<file path="src/rtl/fifo_packet_vc.sv">
// Multi-VC packet input buffer: NUM_VC independent first-word-fall-through queues
// sharing one write port, with per-VC pop, credit, almost-full, count and sticky error.
`ifndef INPUT_QUEUE_DEPTH
`define INPUT_QUEUE_DEPTH 4
`endif

package fifo_packet_vc_pkg;
  localparam int PKT_W = 32;
  typedef logic [PKT_W-1:0] packet_t;
endpackage

module fifo_packet_vc
  import fifo_packet_vc_pkg::*;
#(
  parameter int DEPTH    = `INPUT_QUEUE_DEPTH,
  parameter int NUM_VC   = 2,
  parameter int AF_LEVEL = DEPTH - 1,
  parameter int VC_W     = (NUM_VC > 1) ? $clog2(NUM_VC) : 1,
  parameter int CNT_W    = $clog2(DEPTH + 1)
) (
  input  logic              clk,
  input  logic              reset_n,
  input  logic              ce,
  input  packet_t           i_data,
  input  logic              i_data_val,
  input  logic [VC_W-1:0]   i_vc,
  input  logic [NUM_VC-1:0] i_en,
  output packet_t           o_data        [NUM_VC],
  output logic [NUM_VC-1:0] o_data_val,
  output logic [NUM_VC-1:0] o_en,
  output logic [NUM_VC-1:0] o_almost_full,
  output logic [CNT_W-1:0]  o_count       [NUM_VC],
  output logic [NUM_VC-1:0] o_err
);

  localparam int PTR_W = $clog2(DEPTH);

  packet_t           mem      [NUM_VC][DEPTH];
  logic [PTR_W-1:0]  wr_ptr   [NUM_VC];
  logic [PTR_W-1:0]  rd_ptr   [NUM_VC];
  logic [PTR_W-1:0]  wr_ptr_n [NUM_VC];
  logic [PTR_W-1:0]  rd_ptr_n [NUM_VC];
  logic [CNT_W-1:0]  count_n  [NUM_VC];
  packet_t           head_n   [NUM_VC];
  logic [NUM_VC-1:0] wr_fire;
  logic [NUM_VC-1:0] pop;
  logic [NUM_VC-1:0] err_n;
  logic              vc_ok;
  logic              wr_req;

  function automatic logic [PTR_W-1:0] ptr_inc(input logic [PTR_W-1:0] p);
    return (p == PTR_W'(DEPTH - 1)) ? '0 : p + PTR_W'(1);
  endfunction

  // NOTE: every variable driven here gets a default before any condition, so no latches.
  always_comb begin
    // One extra bit keeps the range check meaningful when NUM_VC is a power of two.
    vc_ok  = ({1'b0, i_vc} < (VC_W + 1)'(NUM_VC));
    wr_req = ce && i_data_val && vc_ok;
    err_n  = o_err;
    for (int v = 0; v < NUM_VC; v++) begin
      pop[v]     = ce && i_en[v] && (o_count[v] != '0);
      // A pop in the same edge frees the slot, so a full VC can still take the write.
      wr_fire[v] = wr_req && (i_vc == VC_W'(v)) &&
                   ((o_count[v] != CNT_W'(DEPTH)) || pop[v]);
      wr_ptr_n[v] = wr_fire[v] ? ptr_inc(wr_ptr[v]) : wr_ptr[v];
      rd_ptr_n[v] = pop[v]     ? ptr_inc(rd_ptr[v]) : rd_ptr[v];
      count_n[v]  = o_count[v] + CNT_W'(wr_fire[v]) - CNT_W'(pop[v]);

      // A lone entry that arrives this edge is not in mem yet, so bypass it to the head.
      head_n[v] = o_data[v];
      if (wr_fire[v] && (count_n[v] == CNT_W'(1)))
        head_n[v] = i_data;
      else if (count_n[v] != '0)
        head_n[v] = mem[v][rd_ptr_n[v]];

      if (wr_req && (i_vc == VC_W'(v)) && !wr_fire[v]) err_n[v] = 1'b1;
      if (ce && i_en[v] && (o_count[v] == '0))          err_n[v] = 1'b1;
    end
    if (ce && i_data_val && !vc_ok) err_n[0] = 1'b1;
  end

  // NOTE: storage is cleared on reset because queued packets must not survive it.
  always_ff @(posedge clk) begin
    if (!reset_n) begin
      o_data_val    <= '0;
      o_en          <= '1;
      o_almost_full <= '0;
      o_err         <= '0;
      for (int v = 0; v < NUM_VC; v++) begin
        wr_ptr[v]  <= '0;
        rd_ptr[v]  <= '0;
        o_count[v] <= '0;
        o_data[v]  <= '0;
        for (int d = 0; d < DEPTH; d++) mem[v][d] <= '0;
      end
    end else if (ce) begin
      o_err <= err_n;
      for (int v = 0; v < NUM_VC; v++) begin
        if (wr_fire[v]) mem[v][wr_ptr[v]] <= i_data;
        wr_ptr[v]        <= wr_ptr_n[v];
        rd_ptr[v]        <= rd_ptr_n[v];
        o_count[v]       <= count_n[v];
        o_data[v]        <= head_n[v];
        o_data_val[v]    <= (count_n[v] != '0);
        o_en[v]          <= (count_n[v] != CNT_W'(DEPTH));
        o_almost_full[v] <= (count_n[v] >= CNT_W'(AF_LEVEL));
      end
    end
  end

endmodule

</file>
<file path="config.mk">
export PLATFORM = ihp-sg13g2
export DESIGN_NAME = fifo_packet_vc
export DESIGN_NICKNAME = d
export VERILOG_FILES = /design/src/rtl/fifo_packet_vc.sv
export SDC_FILE = /design/constraint.sdc
export NUM_CORES = 1
export LEC_CHECK = 0
export BUFFER_PORTS_ARGS = -buffer_cell sg13g2_buf_2
export CORE_ASPECT_RATIO = 0.7
export CORE_MARGIN = 20
export CORE_UTILIZATION = 55
export CTS_CLUSTER_DIAMETER = 150
export CTS_CLUSTER_SIZE = 4
export DETAILED_ROUTE_END_ITERATION = 10
export GPL_TIMING_DRIVEN = 0
export PLACE_DENSITY = 0.77
export SLEW_MARGIN = 20
export SYNTH_ARGS = -nofsm -noshare
export SYNTH_HDL_FRONTEND = slang
export SYNTH_SLANG_ARGS = --single-unit
export TNS_END_PERCENT = 5
</file>
<file path="constraint.sdc">
create_clock -name clk -period 1.45 [get_ports clk]
set_input_delay 0.29 -clock clk [delete_from_list [all_inputs] [get_ports clk]]
set_output_delay 0.29 -clock clk [all_outputs]
set_load 0.005 [all_outputs]
</file>
==> impl_metrics.ini, run 1 <==
[route]
drt-pass1-iter-count = 5
drt-initial-drc-count = 1968
avgRoutedWirePerCell_microns = 38.0
drt-total-wl_microns = 115000
ant_nets = 0
drcViolationCount = 0
via_per_inst = 7.11
detailroute.via_count = 21500

[logic_synthesis]
synth_cells = 2242
synth_top_area_share_pct = 46.7
syn_avg_cell_area_sq_um = 16.0
synth-seq-cells = 342
synth_ff_type = dfrbpq_1
synthesis.area_sq_mm = 0.0359
synth_area_leaders = dfrbpq_1 (47%), o21ai_1 (11%), nand2_1 (5.5%)
ys_seq_area_share_pct = 46.7
synth.distinct_cells = 37
ys_warn_count = 1
yosysTopAreaCell = dfrbpq_1

[critical_path]
path_max_fanout = 8
cp_data_required_time_ps = 1650
endpoint_kind = flip-flop
cp-start-kind = flip-flop
crit_type = flip-flop to flip-flop
cp.arrival_ps = 1870

[timing]
fin_setup_tns_ps = -4890
finClkSkew_ps = 8.76
finalCritPeriodShare_pct = 115
setup_ws_ps = -218
hold_viol = 0
tightest_slew_ps = 381
final-setup-viol-count = 80
drv_fanout = 1
whs_ps = 239
fin_crit_ps = 1670
relSlewSlack_pct = 84.8
clock.fmax_mhz = 599
slew_violations = 0
rsz0062_at_grt = true

[pwr]
power_leakage_nw = 1390
ir_drop_mv = 43.2
power_mw = 30.5
powerDensity_mw_per_mm2 = 627

[clocking]
clkTransAtPathRegs_ps = 20
cts_sinks = 342
clock-root-buffer = buf_16
cts_max_path_buffers = 3
tritoncts = done
numCtsBuffers = 103
ctsHoldBuffers = 0
clock_latency_ps = 330
htree_levels = 4

[placement]
io_buffers = 79
gp_congestion = 0.553
dp.cells = 2888
hpwl_microns = 82300

[floorplanning]
die_w_microns = 345
fp.dieH_microns = 254
start_util_pct = 56.6
tap_cells = 0
fp-row-count = 55
die_area_sq_mm = 0.0876
core_sq_mm = 0.0634
ios = 117

[finish]
fin_cells = 3023
final_nets = 3053
antenna_cells = 0
final_core_util_pct = 76.8
nFillCells = 2435
area_growth_pct = 35.6
drive_gt1_share_pct = 22.1

[global_routing]
grt_max_degree = 17
grt_pass1_vias = 20500
grt_remaining_overflow = 0
grt_pass1_wl_microns = 159000
antenna_found_initial = 0
grt_util_all_layers_pct = 15.8

[run_status]
status = complete, but fails checks
violations = fanout limit, setup timing

[hold_path]
hold_path.class = primary input to flip-flop

[flow_run]
maxCapViolCount = 0
state kept, by name, summed over array words and instances (netlist names), 4 cells and up:
register  cells
mem         256
o_data       64
o_count       6
rd_ptr        4
wr_ptr        4
layer usage:
metal | vias to the layer above | wire length [microns] | GRT usage [%] | part of all wire (%)
Metal1 | 9526 | - | - | -
Metal5 | - | 2180 | 0.471 | 1.9
Metal4 | 185 | 11300 | 2.06 | 9.8
Metal2 | 10100 | 49500 | 33.2 | 43
Metal3 | 1645 | 51900 | 27.9 | 45
metrics by stage:
step           setup WS, ps  area [sq um]
2_1_floorplan           115         38400
3_3_place_gp           -336         39100
3_5_place_dp           -901         40700
4_1_cts                -114         47600
5_1_grt                -240         48700
6_report               -218         48700
layout make-up:
class	instances	area, sq um	share of cell area (%)
plain buffers	288	3910	8.03
tie cells	342	2480	5.10
flip-flops and latches	342	16800	34.4
inverters	43	243	0.499
multi-input cells	1564	15500	31.9
repair buffers	330	4610	9.47
clock inverters	1	7.26	0.0149
clock buffers	113	5130	10.5
timing repair:
item | in CTS | in global routing
pin swaps | 72 | 50
gates resized for setup | 318 | 145
setup endpoints to repair | 324 | 302
setup buffers | 23 | 2
synthesized netlist by cell type (2+ instances only):
library cell and instances:
nor4_1 37, dfrbpq_1 342, buf_8 54, nor2_1 22
nor4_2 28, nor2b_1 106, and2_1 4, a21oi_2 32
nor3_1 95, a221oi_1 65, buf_1 127, o21ai_1 427
or3_1 2, nand4_1 6, nand2_1 270, xnor2_1 5
nor2_2 6, nor3_2 6, inv_1 42, or2_1 3
mux2_1 3, nand3_1 204, buf_2 44, buf_16 3
nand2_2 4, a21oi_1 116, a21o_1 4, a22oi_1 35
buf_4 64, nand3b_1 2, nand2b_1 8, and4_1 3
or4_1 67, and3_2 3
where the power goes:
group	internal [mW]	switching (mW)
sequential	13.0	0.0916
clock	11.3	4.19
combinational	0.724	1.19
worst max-delay path, stage by stage, from the launching register on:
cell,delay (ps)
dfrbpq_2,180
buf_8,80
nor3_2,150
buf_8,120
nor2_2,40
buf_4,90
buf_4,90
buf_1,200
nor4_1,240
nor4_2,100
a22oi_1,140
a21oi_1,100
cells in the final DEF, fill, tap and decap left out, types with 3 or more instances in the layout:
cell type,synthesis,final
nor2_1,22,20
a21oi_1,116,112
dfrbpq_1,342,337
nor2b_1,106,103
and2_1,4,3
a22oi_1,35,35
nor4_2,28,42
buf_4,64,93
a221oi_1,65,65
or2_1,3,3
inv_2,0,3
tiehi,1,342
nand2_2,4,22
inv_1,42,40
o21ai_1,427,427
buf_8,54,119
nor3_1,95,89
buf_2,44,173
nand2b_1,8,8
and3_2,3,3
buf_1,127,204
xnor2_1,5,5
nand4_1,6,6
mux2_1,3,3
or4_1,67,67
buf_16,3,142
nor4_1,37,23
nor3_2,6,12
nand3_1,204,204
a21oi_2,32,36
a21o_1,4,3
nor2b_2,0,3
nand2_1,270,252
nor2_2,6,8
dfrbpq_2,0,5
path summary, 6_finish.rpt:
kind                            startpoint    endpoint  slack (ps)  cells past startpoint
worst max-delay path            o_count[2]  o_data[21]        -220                     11
worst min-delay path               reset_n  o_count[5]         240                      3
worst max register to register  o_count[2]  o_data[21]        -220                     11
worst min register to register    o_err[1]    o_err[1]         280                      2
cells by family (layout without fill, tap and decap cells):
logic type      after synthesis  after routing  share of synthesized area [%]
simple gates                877            877                           23.2
flops                       342            342                           46.7
mux                           3              3                          0.152
compound gates              679            679                           18.9
xor+xnor                      5              5                          0.202
other cells                   1            342                         0.0202
buf+inv                     335            775                           10.9
Note: power is estimated with default switching activity, not from simulation.
==> inputs of run 2 (changes only) <==
- PLACE_DENSITY: 0.77 -> 0.75
==> run 2 against run 1 <==
Highest routed layer unchanged; critical endpoint is now o_data[22]; the flow still finishes with violations (fanout limit, setup timing); flip-flop and latch count stayed put; utilization grew 0.66 points; sequential share of layout area fell by 0.29 points; fmax rose by 1.6%; via count is 1.3% lower; register-to-register slack better by 30 ps.
==> impl_metrics.ini, run 2 (same netlist as run 1, synthesis figures left out) <==
[placement]
dp_slack_ps = -1180
gp_congestion = 0.552
hpwl_microns = 83200
io_buffers = 79

[route]
routed-wl-metal3_microns = 52100
via_per_inst = 7.01
drcViolationCount = 0
drt-pass1-iter-count = 5
drt-initial-drc-count = 1966
drt-total-wl_microns = 116000
wl_metal4_microns = 12400
avgRoutedWirePerCell_microns = 38.4
routedLengthmetal2_microns = 49000
ant_nets = 0
detailroute.via_count = 21200

[timing]
slew_violations = 0
clock.fmax_mhz = 609
fin_crit_ps = 1640
tightest_slew_ps = 410
whs_ps = 247
finClkSkew_ps = 8.12
setup_ws_ps = -192
final-setup-viol-count = 144
rsz0062_at_grt = true
relSlewSlack_pct = 83.7
finalCritPeriodShare_pct = 113
drv_fanout = 1
hold_viol = 0

[pwr]
ir_drop_mv = 16.5
power_leakage_nw = 1370
powerDensity_mw_per_mm2 = 623

[clocking]
numCtsBuffers = 103
cts_sinks = 342
ctsHoldBuffers = 0
clock-root-buffer = buf_16
clock_latency_ps = 330
tritoncts = done
cts_max_path_buffers = 3
htree_levels = 4
clkTransAtPathRegs_ps = 20

[critical_path]
path_max_fanout = 8
crit_type = flip-flop to flip-flop
crit_top_cell = buf_4
cp-start-kind = flip-flop
cp.arrival_ps = 1840
crit_chain = buf_8, nor3_2, buf_8, nor2_1, buf_4, buf_16, buf_4, buf_4, nor3_1, o21ai_1, a22oi_1, a21oi_2
worst-path-buf-inv = 6
cp_slowest_stage_delay_ps = 180
cp_data_required_time_ps = 1650
endpoint_kind = flip-flop
cp_slowest_cell = dfrbpq_2
crit_family = buffers and inverters

[finish]
top_register = mem
multi_input_area_sq_mm = 0.0157
largest_register_ffs = 256
final_nets = 3057
antenna_cells = 0
reg.largest.list = mem x256, o_data x64, o_count x6
area_growth_pct = 36.8
seq_area_sq_mm = 0.0168
layout_commonest_cell = o21ai_1
layout_common_cells = o21ai_1 (427), tiehi (342), dfrbpq_1 (336), nand2_1 (249), nand3_1 (204)
nFillCells = 2424
drive_gt1_share_pct = 23.1

[hold_path]
hold_path.class = primary input to flip-flop

[global_routing]
grt_max_degree = 17
grt_pass1_wl_microns = 160000
grt_pass1_vias = 20500
grt_util_all_layers_pct = 16.0
grt_remaining_overflow = 0
antenna_found_initial = 0

[floorplanning]
tap_cells = 0
die_area_sq_mm = 0.0876
ios = 117
fp-row-count = 55
fp.dieH_microns = 254
core_sq_mm = 0.0634
start_util_pct = 56.6
die_w_microns = 345

[run_status]
violations = fanout limit, setup timing
status = complete, but fails checks

[flow_run]
maxCapViolCount = 0
-- run 2: routing by layer --
metal	vias to the layer above	global-route usage [%]	part of all wire (%)
Metal1	9498	-	-
Metal2	9870	34.0	42
Metal3	1646	27.6	45
Metal4	193	2.17	11
Metal5	-	0.794	2.3
-- run 2: power by group --
group / total [mW] / internal, mW / switching [mW]
registers: 13.1 / 13.0 / 0.0943
clock network: 15.5 / 11.3 / 4.22
logic: 1.95 / 0.749 / 1.20
-- run 2: worst min-delay path, stage by stage --
cell	delay, ps
buf_8	60
buf_2	80
nand3_1	40
a21oi_1	60
-- run 2: metrics by stage --
step                util, %  cells  power (mW)  area (sq um)  setup TNS (ps)
floorplan                 -   2583        14.2         38400               0
global placement       61.7   2662        14.7         39100          -19510
detailed placement     64.3   2888        14.8         40700         -212890
CTS                    76.1   3018        30.3         48200           -1520
global route           77.5   3027        31.0         49100          -17110
finish                 77.5   3027        30.6         49100           -6160
-- run 2: path summary, 6_finish.rpt --
kind	start	endpoint	slack (ps)	depth (start not counted)
hold reg to reg	o_err[1]	o_err[1]	290	2
setup reg to reg	o_count[2]	o_data[22]	-190	12
setup / recovery	o_count[2]	o_data[22]	-190	12
hold / removal	ce	o_almost_full[1]	250	4
-- run 2: timing repair --
item / in CTS / in global routing
setup endpoints to repair: 322 / 299
endpoints found under the hold margin: 0 / 0
pin swaps: 102 / 46
setup buffers: 18 / 11
resized for setup: 387 / 120
-- run 2: area by class of cell --
type / instances / share of cell area (%)
clock inverter: 1 / 0.0148
tie: 342 / 5.06
inverter: 43 / 0.503
timing repair buffer: 334 / 9.64
multi-input combinational: 1564 / 32.1
sequential: 342 / 34.1
buffer: 288 / 8.13
clock buffer: 113 / 10.4
